==> src/rtl/decode_ctrl_stage_if.sv <==
// D-stage to E-stage control bundle for the RV32I decode control stage.
// The driver of InstrD/ValidD/FlushE uses master; the decode stage uses slave.
interface decode_ctrl_stage_if;
    logic [31:0] InstrD;
    logic        ValidD;
    logic        FlushE;
    logic [2:0]  ImmSrcD;
    logic        StallD;
    logic        ValidE;
    logic        RegWriteE;
    logic        ALUSrcE;
    logic        MemWriteE;
    logic [1:0]  ResultSrcE;
    logic        BranchE;
    logic        JumpE;
    logic [1:0]  ALUOpE;
    logic        MulDivE;
    logic        IllegalE;

    modport master (
        output InstrD, ValidD, FlushE,
        input  ImmSrcD, StallD, ValidE, RegWriteE, ALUSrcE, MemWriteE,
               ResultSrcE, BranchE, JumpE, ALUOpE, MulDivE, IllegalE
    );

    modport slave (
        input  InstrD, ValidD, FlushE,
        output ImmSrcD, StallD, ValidE, RegWriteE, ALUSrcE, MemWriteE,
               ResultSrcE, BranchE, JumpE, ALUOpE, MulDivE, IllegalE
    );
endinterface

==> src/rtl/decode_ctrl_stage.sv <==
// Main-decode stage: combinational ImmSrcD, registered ID/EX control bundle,
// and an occupancy counter that holds E and stalls F/D for multi-cycle MUL/DIV.
module decode_ctrl_stage #(
    parameter int ENABLE_M   = 1,
    parameter int MUL_CYCLES = 2,
    parameter int DIV_CYCLES = 8
) (
    input logic             clk,
    input logic             rst,
    decode_ctrl_stage_if.slave bus
);

    typedef struct packed {
        logic       regWrite;
        logic       aluSrc;
        logic       memWrite;
        logic [1:0] resultSrc;
        logic       branch;
        logic       jump;
        logic [1:0] aluOp;
        logic       mulDiv;
        logic       illegal;
    } ctrl_t;

    typedef enum logic {IDLE = 1'b0, BUSY = 1'b1} state_t;

    localparam logic [3:0] MUL_LOAD = 4'(MUL_CYCLES - 1);
    localparam logic [3:0] DIV_LOAD = 4'(DIV_CYCLES - 1);

    logic [6:0] opcode_s;
    logic [6:0] funct7_s;
    logic [3:0] loadCnt_s;
    logic       unusedInstr_s;
    ctrl_t      dec_s;
    logic [2:0] immSrc_s;

    ctrl_t      eCtrl_r;
    logic       validE_r;
    logic [3:0] cnt_r;
    state_t     state_r;

    assign opcode_s      = bus.InstrD[6:0];
    assign funct7_s      = bus.InstrD[31:25];
    assign loadCnt_s     = bus.InstrD[14] ? DIV_LOAD : MUL_LOAD;
    assign unusedInstr_s = ^{bus.InstrD[24:15], bus.InstrD[13:7]};

    // Opcode table: control bundle for E plus the immediate select for D.
    always_comb begin
        dec_s    = '0;
        immSrc_s = 3'b000;
        case (opcode_s)
            7'b0110011: begin
                if (funct7_s == 7'b0000001) begin
                    if (ENABLE_M != 0) begin
                        dec_s.regWrite = 1'b1;
                        dec_s.aluOp    = 2'b11;
                        dec_s.mulDiv   = 1'b1;
                    end else begin
                        dec_s.illegal  = 1'b1;
                    end
                end else begin
                    dec_s.regWrite = 1'b1;
                    dec_s.aluOp    = 2'b10;
                end
            end
            7'b0010011: begin
                dec_s.regWrite = 1'b1;
                dec_s.aluSrc   = 1'b1;
                dec_s.aluOp    = 2'b10;
            end
            7'b0000011: begin
                dec_s.regWrite  = 1'b1;
                dec_s.aluSrc    = 1'b1;
                dec_s.resultSrc = 2'b01;
            end
            7'b0100011: begin
                dec_s.aluSrc   = 1'b1;
                dec_s.memWrite = 1'b1;
                immSrc_s       = 3'b001;
            end
            7'b1100011: begin
                dec_s.branch = 1'b1;
                dec_s.aluOp  = 2'b01;
                immSrc_s     = 3'b010;
            end
            7'b1101111: begin
                dec_s.regWrite  = 1'b1;
                dec_s.resultSrc = 2'b10;
                dec_s.jump      = 1'b1;
                immSrc_s        = 3'b011;
            end
            7'b1100111: begin
                dec_s.regWrite  = 1'b1;
                dec_s.aluSrc    = 1'b1;
                dec_s.resultSrc = 2'b10;
                dec_s.jump      = 1'b1;
            end
            7'b0110111, 7'b0010111: begin
                dec_s.regWrite = 1'b1;
                dec_s.aluSrc   = 1'b1;
                immSrc_s       = 3'b100;
            end
            default: begin
                dec_s.illegal = 1'b1;
            end
        endcase
    end

    // ID/EX register and occupancy FSM; a busy E holds its contents until cnt drains.
    always_ff @(posedge clk or posedge rst) begin
        if (rst) begin
            eCtrl_r  <= '0;
            validE_r <= 1'b0;
            cnt_r    <= 4'd0;
            state_r  <= IDLE;
        end else if (bus.FlushE) begin
            eCtrl_r  <= '0;
            validE_r <= 1'b0;
            cnt_r    <= 4'd0;
            state_r  <= IDLE;
        end else if (state_r == BUSY) begin
            cnt_r    <= cnt_r - 4'd1;
            state_r  <= (cnt_r == 4'd1) ? IDLE : BUSY;
        end else if (!bus.ValidD) begin
            eCtrl_r  <= '0;
            validE_r <= 1'b0;
            cnt_r    <= 4'd0;
            state_r  <= IDLE;
        end else begin
            eCtrl_r  <= dec_s;
            validE_r <= 1'b1;
            if (dec_s.mulDiv && (loadCnt_s != 4'd0)) begin
                cnt_r   <= loadCnt_s;
                state_r <= BUSY;
            end else begin
                cnt_r   <= 4'd0;
                state_r <= IDLE;
            end
        end
    end

    assign bus.ImmSrcD    = immSrc_s;
    assign bus.StallD     = (state_r == BUSY);
    assign bus.ValidE     = validE_r;
    assign bus.RegWriteE  = eCtrl_r.regWrite;
    assign bus.ALUSrcE    = eCtrl_r.aluSrc;
    assign bus.MemWriteE  = eCtrl_r.memWrite;
    assign bus.ResultSrcE = eCtrl_r.resultSrc;
    assign bus.BranchE    = eCtrl_r.branch;
    assign bus.JumpE      = eCtrl_r.jump;
    assign bus.ALUOpE     = eCtrl_r.aluOp;
    assign bus.MulDivE    = eCtrl_r.mulDiv;
    assign bus.IllegalE   = eCtrl_r.illegal;

endmodule

==> src/flat_wrapper.sv <==
// flat-port wrapper written by rule: the top's interface ports become plain ports
module decode_ctrl_stage_flat 
#(
    parameter int ENABLE_M   = 1,
    parameter int MUL_CYCLES = 2,
    parameter int DIV_CYCLES = 8
)
  (clk, rst, bus_InstrD, bus_ValidD, bus_FlushE, bus_ImmSrcD, bus_StallD, bus_ValidE, bus_RegWriteE, bus_ALUSrcE, bus_MemWriteE, bus_ResultSrcE, bus_BranchE, bus_JumpE, bus_ALUOpE, bus_MulDivE, bus_IllegalE);
  decode_ctrl_stage_if bus_i ();
  input logic clk;
  input logic rst;
  input wire logic [$bits(bus_i.InstrD)-1:0] bus_InstrD;
  input wire logic [$bits(bus_i.ValidD)-1:0] bus_ValidD;
  input wire logic [$bits(bus_i.FlushE)-1:0] bus_FlushE;
  output wire logic [$bits(bus_i.ImmSrcD)-1:0] bus_ImmSrcD;
  output wire logic [$bits(bus_i.StallD)-1:0] bus_StallD;
  output wire logic [$bits(bus_i.ValidE)-1:0] bus_ValidE;
  output wire logic [$bits(bus_i.RegWriteE)-1:0] bus_RegWriteE;
  output wire logic [$bits(bus_i.ALUSrcE)-1:0] bus_ALUSrcE;
  output wire logic [$bits(bus_i.MemWriteE)-1:0] bus_MemWriteE;
  output wire logic [$bits(bus_i.ResultSrcE)-1:0] bus_ResultSrcE;
  output wire logic [$bits(bus_i.BranchE)-1:0] bus_BranchE;
  output wire logic [$bits(bus_i.JumpE)-1:0] bus_JumpE;
  output wire logic [$bits(bus_i.ALUOpE)-1:0] bus_ALUOpE;
  output wire logic [$bits(bus_i.MulDivE)-1:0] bus_MulDivE;
  output wire logic [$bits(bus_i.IllegalE)-1:0] bus_IllegalE;
  assign bus_i.InstrD = bus_InstrD;
  assign bus_i.ValidD = bus_ValidD;
  assign bus_i.FlushE = bus_FlushE;
  assign bus_ImmSrcD = bus_i.ImmSrcD;
  assign bus_StallD = bus_i.StallD;
  assign bus_ValidE = bus_i.ValidE;
  assign bus_RegWriteE = bus_i.RegWriteE;
  assign bus_ALUSrcE = bus_i.ALUSrcE;
  assign bus_MemWriteE = bus_i.MemWriteE;
  assign bus_ResultSrcE = bus_i.ResultSrcE;
  assign bus_BranchE = bus_i.BranchE;
  assign bus_JumpE = bus_i.JumpE;
  assign bus_ALUOpE = bus_i.ALUOpE;
  assign bus_MulDivE = bus_i.MulDivE;
  assign bus_IllegalE = bus_i.IllegalE;
  decode_ctrl_stage #(.ENABLE_M(ENABLE_M), .MUL_CYCLES(MUL_CYCLES), .DIV_CYCLES(DIV_CYCLES)) u_core (.clk(clk), .rst(rst), .bus(bus_i));
endmodule
==> config.mk <==
export PLATFORM = ihp-sg13g2
export DESIGN_NAME = decode_ctrl_stage_flat
export DESIGN_NICKNAME = d
export VERILOG_FILES = /design/src/rtl/decode_ctrl_stage_if.sv /design/src/rtl/decode_ctrl_stage.sv /design/src/flat_wrapper.sv
export SDC_FILE = /design/constraint.sdc
export NUM_CORES = 1
export LEC_CHECK = 0
export ABC_AREA = 1
export CORE_UTILIZATION = 33
export DETAILED_ROUTE_END_ITERATION = 12
export DONT_BUFFER_PORTS = 1
export GPL_TIMING_DRIVEN = 0
export HOLD_SLACK_MARGIN = 0.12
export PLACE_DENSITY = 0.58
export SLEW_MARGIN = 25
export SYNTH_ARGS = -nofsm -noshare
export SYNTH_HDL_FRONTEND = slang
export SYNTH_SLANG_ARGS = --single-unit
==> constraint.sdc <==
create_clock -name clk -period 0.82 [get_ports clk]
set_clock_uncertainty 0.05 [all_clocks]
set_input_delay 0.164 -clock clk [delete_from_list [all_inputs] [get_ports clk]]
set_output_delay 0.164 -clock clk [all_outputs]
set_load 0.05 [all_outputs]
==> flow_summary.toml <==
[timing]
slew_headroom = 0.893
drv_fanout = 0
min_period_ns = 0.853
worst_hold_slack_ns = 0.0741
fin_crit_sh = 1.04
tightest_slew_ns = 0.267
grt_setup_unrepaired = "yes"
setup_violations = 16
finalHoldViolCount = 0
worst_slack_ns = -0.0329
max_clock_freq_mhz = 1170
slew_violations = 0

[critical_path]
crit_path_end_kind = "register"
r2r_start = "u_core.bus.StallD"
critical_path.slowest_cell = "dfrbpq_2"
endpoint = "u_core.bus.BranchE"
path_cells = "nor2_2 > nand2_2 > inv_2 > nand3_1 > o21ai_1"
crit_family = "simple AND/OR/NAND/NOR gates"
cp.depth = 5
r2r_setup_slack_ns = -0.03
r2r-end = "u_core.bus.BranchE"
startpoint = "u_core.bus.StallD"
critical_path_required_ns = 0.82
cp_data_arrival_time_ns = 0.85
start_kind = "register"
r2r_cells = 5
crit_buf_inv = 1
path_class = "register to register"
slowest_delay_ns = 0.26
crit_fanout = 3

[synthesis]
synth_nets = 145
ys_types = 20
syn-cell-area_sq_um = 1560
syn_area_per_cell_sq_um = 14.3
netlist_instances = 109
synthFlopType = "dfrbpq_1"
synth-seq-cells = 16
yosys_warnings = 1
seq_area_frac_synth = 0.502

[die]
die_height_um = 104
start_util = 0.356
ios = 52
die_area_sq_um = 10800
core_sq_um = 4380
die_x_um = 104
tap_cells = 0
rows = 17

[pwr]
finalPower_mw = 1.51
p_switching_mw = 0.245
p_per_area_nw_per_um2 = 732
peakVddDrop_v = 0.00612
clkPwrFrac = 0.228
swShare = 0.163
power_frac_seq = 0.711
comb_power_share = 0.062
p_leak_nw = 155
p_int_mw = 1.26

[cells_and_area]
area_growth_syn_to_layout_pct = 31.9
n_antenna_cell = 0
fillers = 282
nNetsFinal = 179
drive_above_1_share = 0.326

[global_routing]
gr-total-overflow = 0
grt_pass1_wl_mm = 5.31
grt_use_metal3 = 0.0737
metal4_usage = 0
track_usage = 0.0478
grt_busiest_layer = "Metal2"
groute.layer.metal2.usage = 0.124
antenna_found_initial = 0
grt_max_degree = 9
grt_pass1_vias = 828

[clocking]
clk_latency_ns = 0.19
cts_buffers = 5
cts_tree = "done"
cts_buffer_depth = 2
cts_hold_buf = 3
htreeDepth = 2
cts_sinks = 16
clk_pin_slew_ns = 0.04
cts-root-buf = "buf_2"

[status]
violations = "setup timing"
outcome = "finished with violations"

[route]
drt-initial-drc-count = 80
antenna_left = 0
avgRoutedWirePerCell_um = 24.1
avgViaCountPerCell = 5.37
vias = 773
drc_errors = 0
wirelength_mm = 3.47
dr.pass1.iters = 4

[placed_design]
dpl.hpwl_mm = 2.54
gp_routability_congestion = 0.503
portBuffers = 0

[job]
maxCapViolCount = 0

[min_path]
hold_path_class = "input pin to register"
==> worst min path at each step <==
stage | startpoint | end | slack, ns | cells after the start
2_1_floorplan | bus_InstrD[14] | u_core.cnt_r[1] | 0.23 | 2
3_3_place_gp | bus_InstrD[14] | u_core.cnt_r[2] | 0.24 | 2
3_5_place_dp | bus_InstrD[14] | u_core.cnt_r[1] | 0.24 | 2
4_1_cts | bus_InstrD[6] | u_core.bus.BranchE | 0.07 | 2
5_1_grt | bus_InstrD[6] | u_core.bus.BranchE | 0.06 | 2
6_report | bus_InstrD[6] | u_core.bus.BranchE | 0.07 | 2
==> sequential cells by signal, summed over array words and instances (netlist names) <==
name,flops
u_core.bus.MemWriteE,1
u_core.bus.ALUOpE,2
u_core.bus.ALUSrcE,1
u_core.bus.BranchE,1
u_core.bus.ResultSrcE,2
u_core.bus.MulDivE,1
u_core.bus.IllegalE,1
u_core.bus.StallD,1
u_core.bus.ValidE,1
u_core.bus.RegWriteE,1
u_core.cnt_r,4
==> power groups by stage <==
stage	Clock [mW]	Sequential, mW	Combinational [mW]
after floorplan	0	1.09	0.0441
after global placement	0	1.09	0.0517
after detailed placement	0	1.09	0.0553
after CTS	0.354	1.07	0.0852
after global routing	0.392	1.07	0.101
final	0.343	1.07	0.0929
==> synth_stat cells, types with 3 or more instances <==
| cell | number | share of area |
|---|---|---|
| nand2_1 | 25 | 0.12 |
| dfrbpq_1 | 16 | 0.50 |
| inv_1 | 15 | 0.052 |
| o21ai_1 | 10 | 0.058 |
| nor2_1 | 9 | 0.042 |
| nand2_2 | 6 | 0.042 |
| nand3_1 | 6 | 0.035 |
| nor2_2 | 4 | 0.028 |
| nor3_1 | 3 | 0.017 |
==> cells in the final DEF, fill, tap and decap left out <==
| cell | synthesis | final |
|---|---|---|
| buf_1 | 1 | 23 |
| nand2_1 | 25 | 17 |
| nand2_2 | 6 | 14 |
| dfrbpq_1 | 16 | 14 |
| inv_1 | 15 | 10 |
| o21ai_1 | 10 | 10 |
| nor2_1 | 9 | 7 |
| nor2_2 | 4 | 6 |
| nand3_1 | 6 | 6 |
| buf_8 | 0 | 5 |
| buf_2 | 0 | 5 |
| inv_2 | 1 | 4 |
| nor2b_2 | 2 | 3 |
| nor3_2 | 1 | 3 |
| dlygate4sd3_1 | 0 | 3 |
| inv_8 | 0 | 2 |
| a21o_1 | 2 | 2 |
| dfrbpq_2 | 0 | 2 |
| nor3_1 | 3 | 1 |
| inv_4 | 1 | 1 |
| nor2b_1 | 2 | 1 |
| a21oi_2 | 0 | 1 |
| nand3b_1 | 1 | 1 |
| a21oi_1 | 2 | 1 |
| nand4_1 | 1 | 1 |
| buf_16 | 0 | 1 |
==> worst reg2reg max path: stages, from the launching register on <==
cell and delay, ns:
dfrbpq_2 0.26, nor2_2 0.09, nand2_2 0.09, inv_2 0.06, nand3_1 0.13, o21ai_1 0.06
==> cell families after synthesis <==
| logic type | Yosys count | share of synthesized area |
|---|---|---|
| AOI/OAI and AO/OA | 14 | 0.0860 |
| DFF | 16 | 0.502 |
| buffers and inverters | 19 | 0.0779 |
| and+or+nand+nor | 60 | 0.334 |
==> layout make-up <==
| class | count | area, sq um | share of cell area |
|---|---|---|---|
| multi-input cells | 74 | 715 | 0.347 |
| clock buffers | 8 | 67.1 | 0.0326 |
| repair buffers | 28 | 334 | 0.162 |
| flip-flops and latches | 16 | 787 | 0.383 |
| plain buffers | 1 | 23.6 | 0.0115 |
| inverters | 17 | 131 | 0.0635 |
==> timing repair <==
action                                  CTS  global route
endpoints found under the setup margin   19            20
gates resized for setup                  24            10
pin swaps                                19            13
setup buffers                            15             7
endpoints found under the hold margin     8             3
==> layer usage <==
metal   vias to the layer above  wire length (um)
Metal1                      420                 -
Metal2                      349              2020
Metal3                        4              1430
Metal4                        0                17
Metal5                        -                 0
==> metrics by stage <==
stage	utilization	instances	cell area, sq um	setup slack (ns)	setup TNS [ns]
floorplan	-	109	1580	-0.0981	-0.267
global placement	0.360	109	1580	-0.161	-1.53
detailed placement	0.365	112	1600	-0.247	-3.60
CTS	0.438	137	1920	-0.0535	-0.470
global route	0.470	144	2060	-0.111	-1.38
finish	0.470	144	2060	-0.0329	-0.281
(Power assumes the default switching activity.)
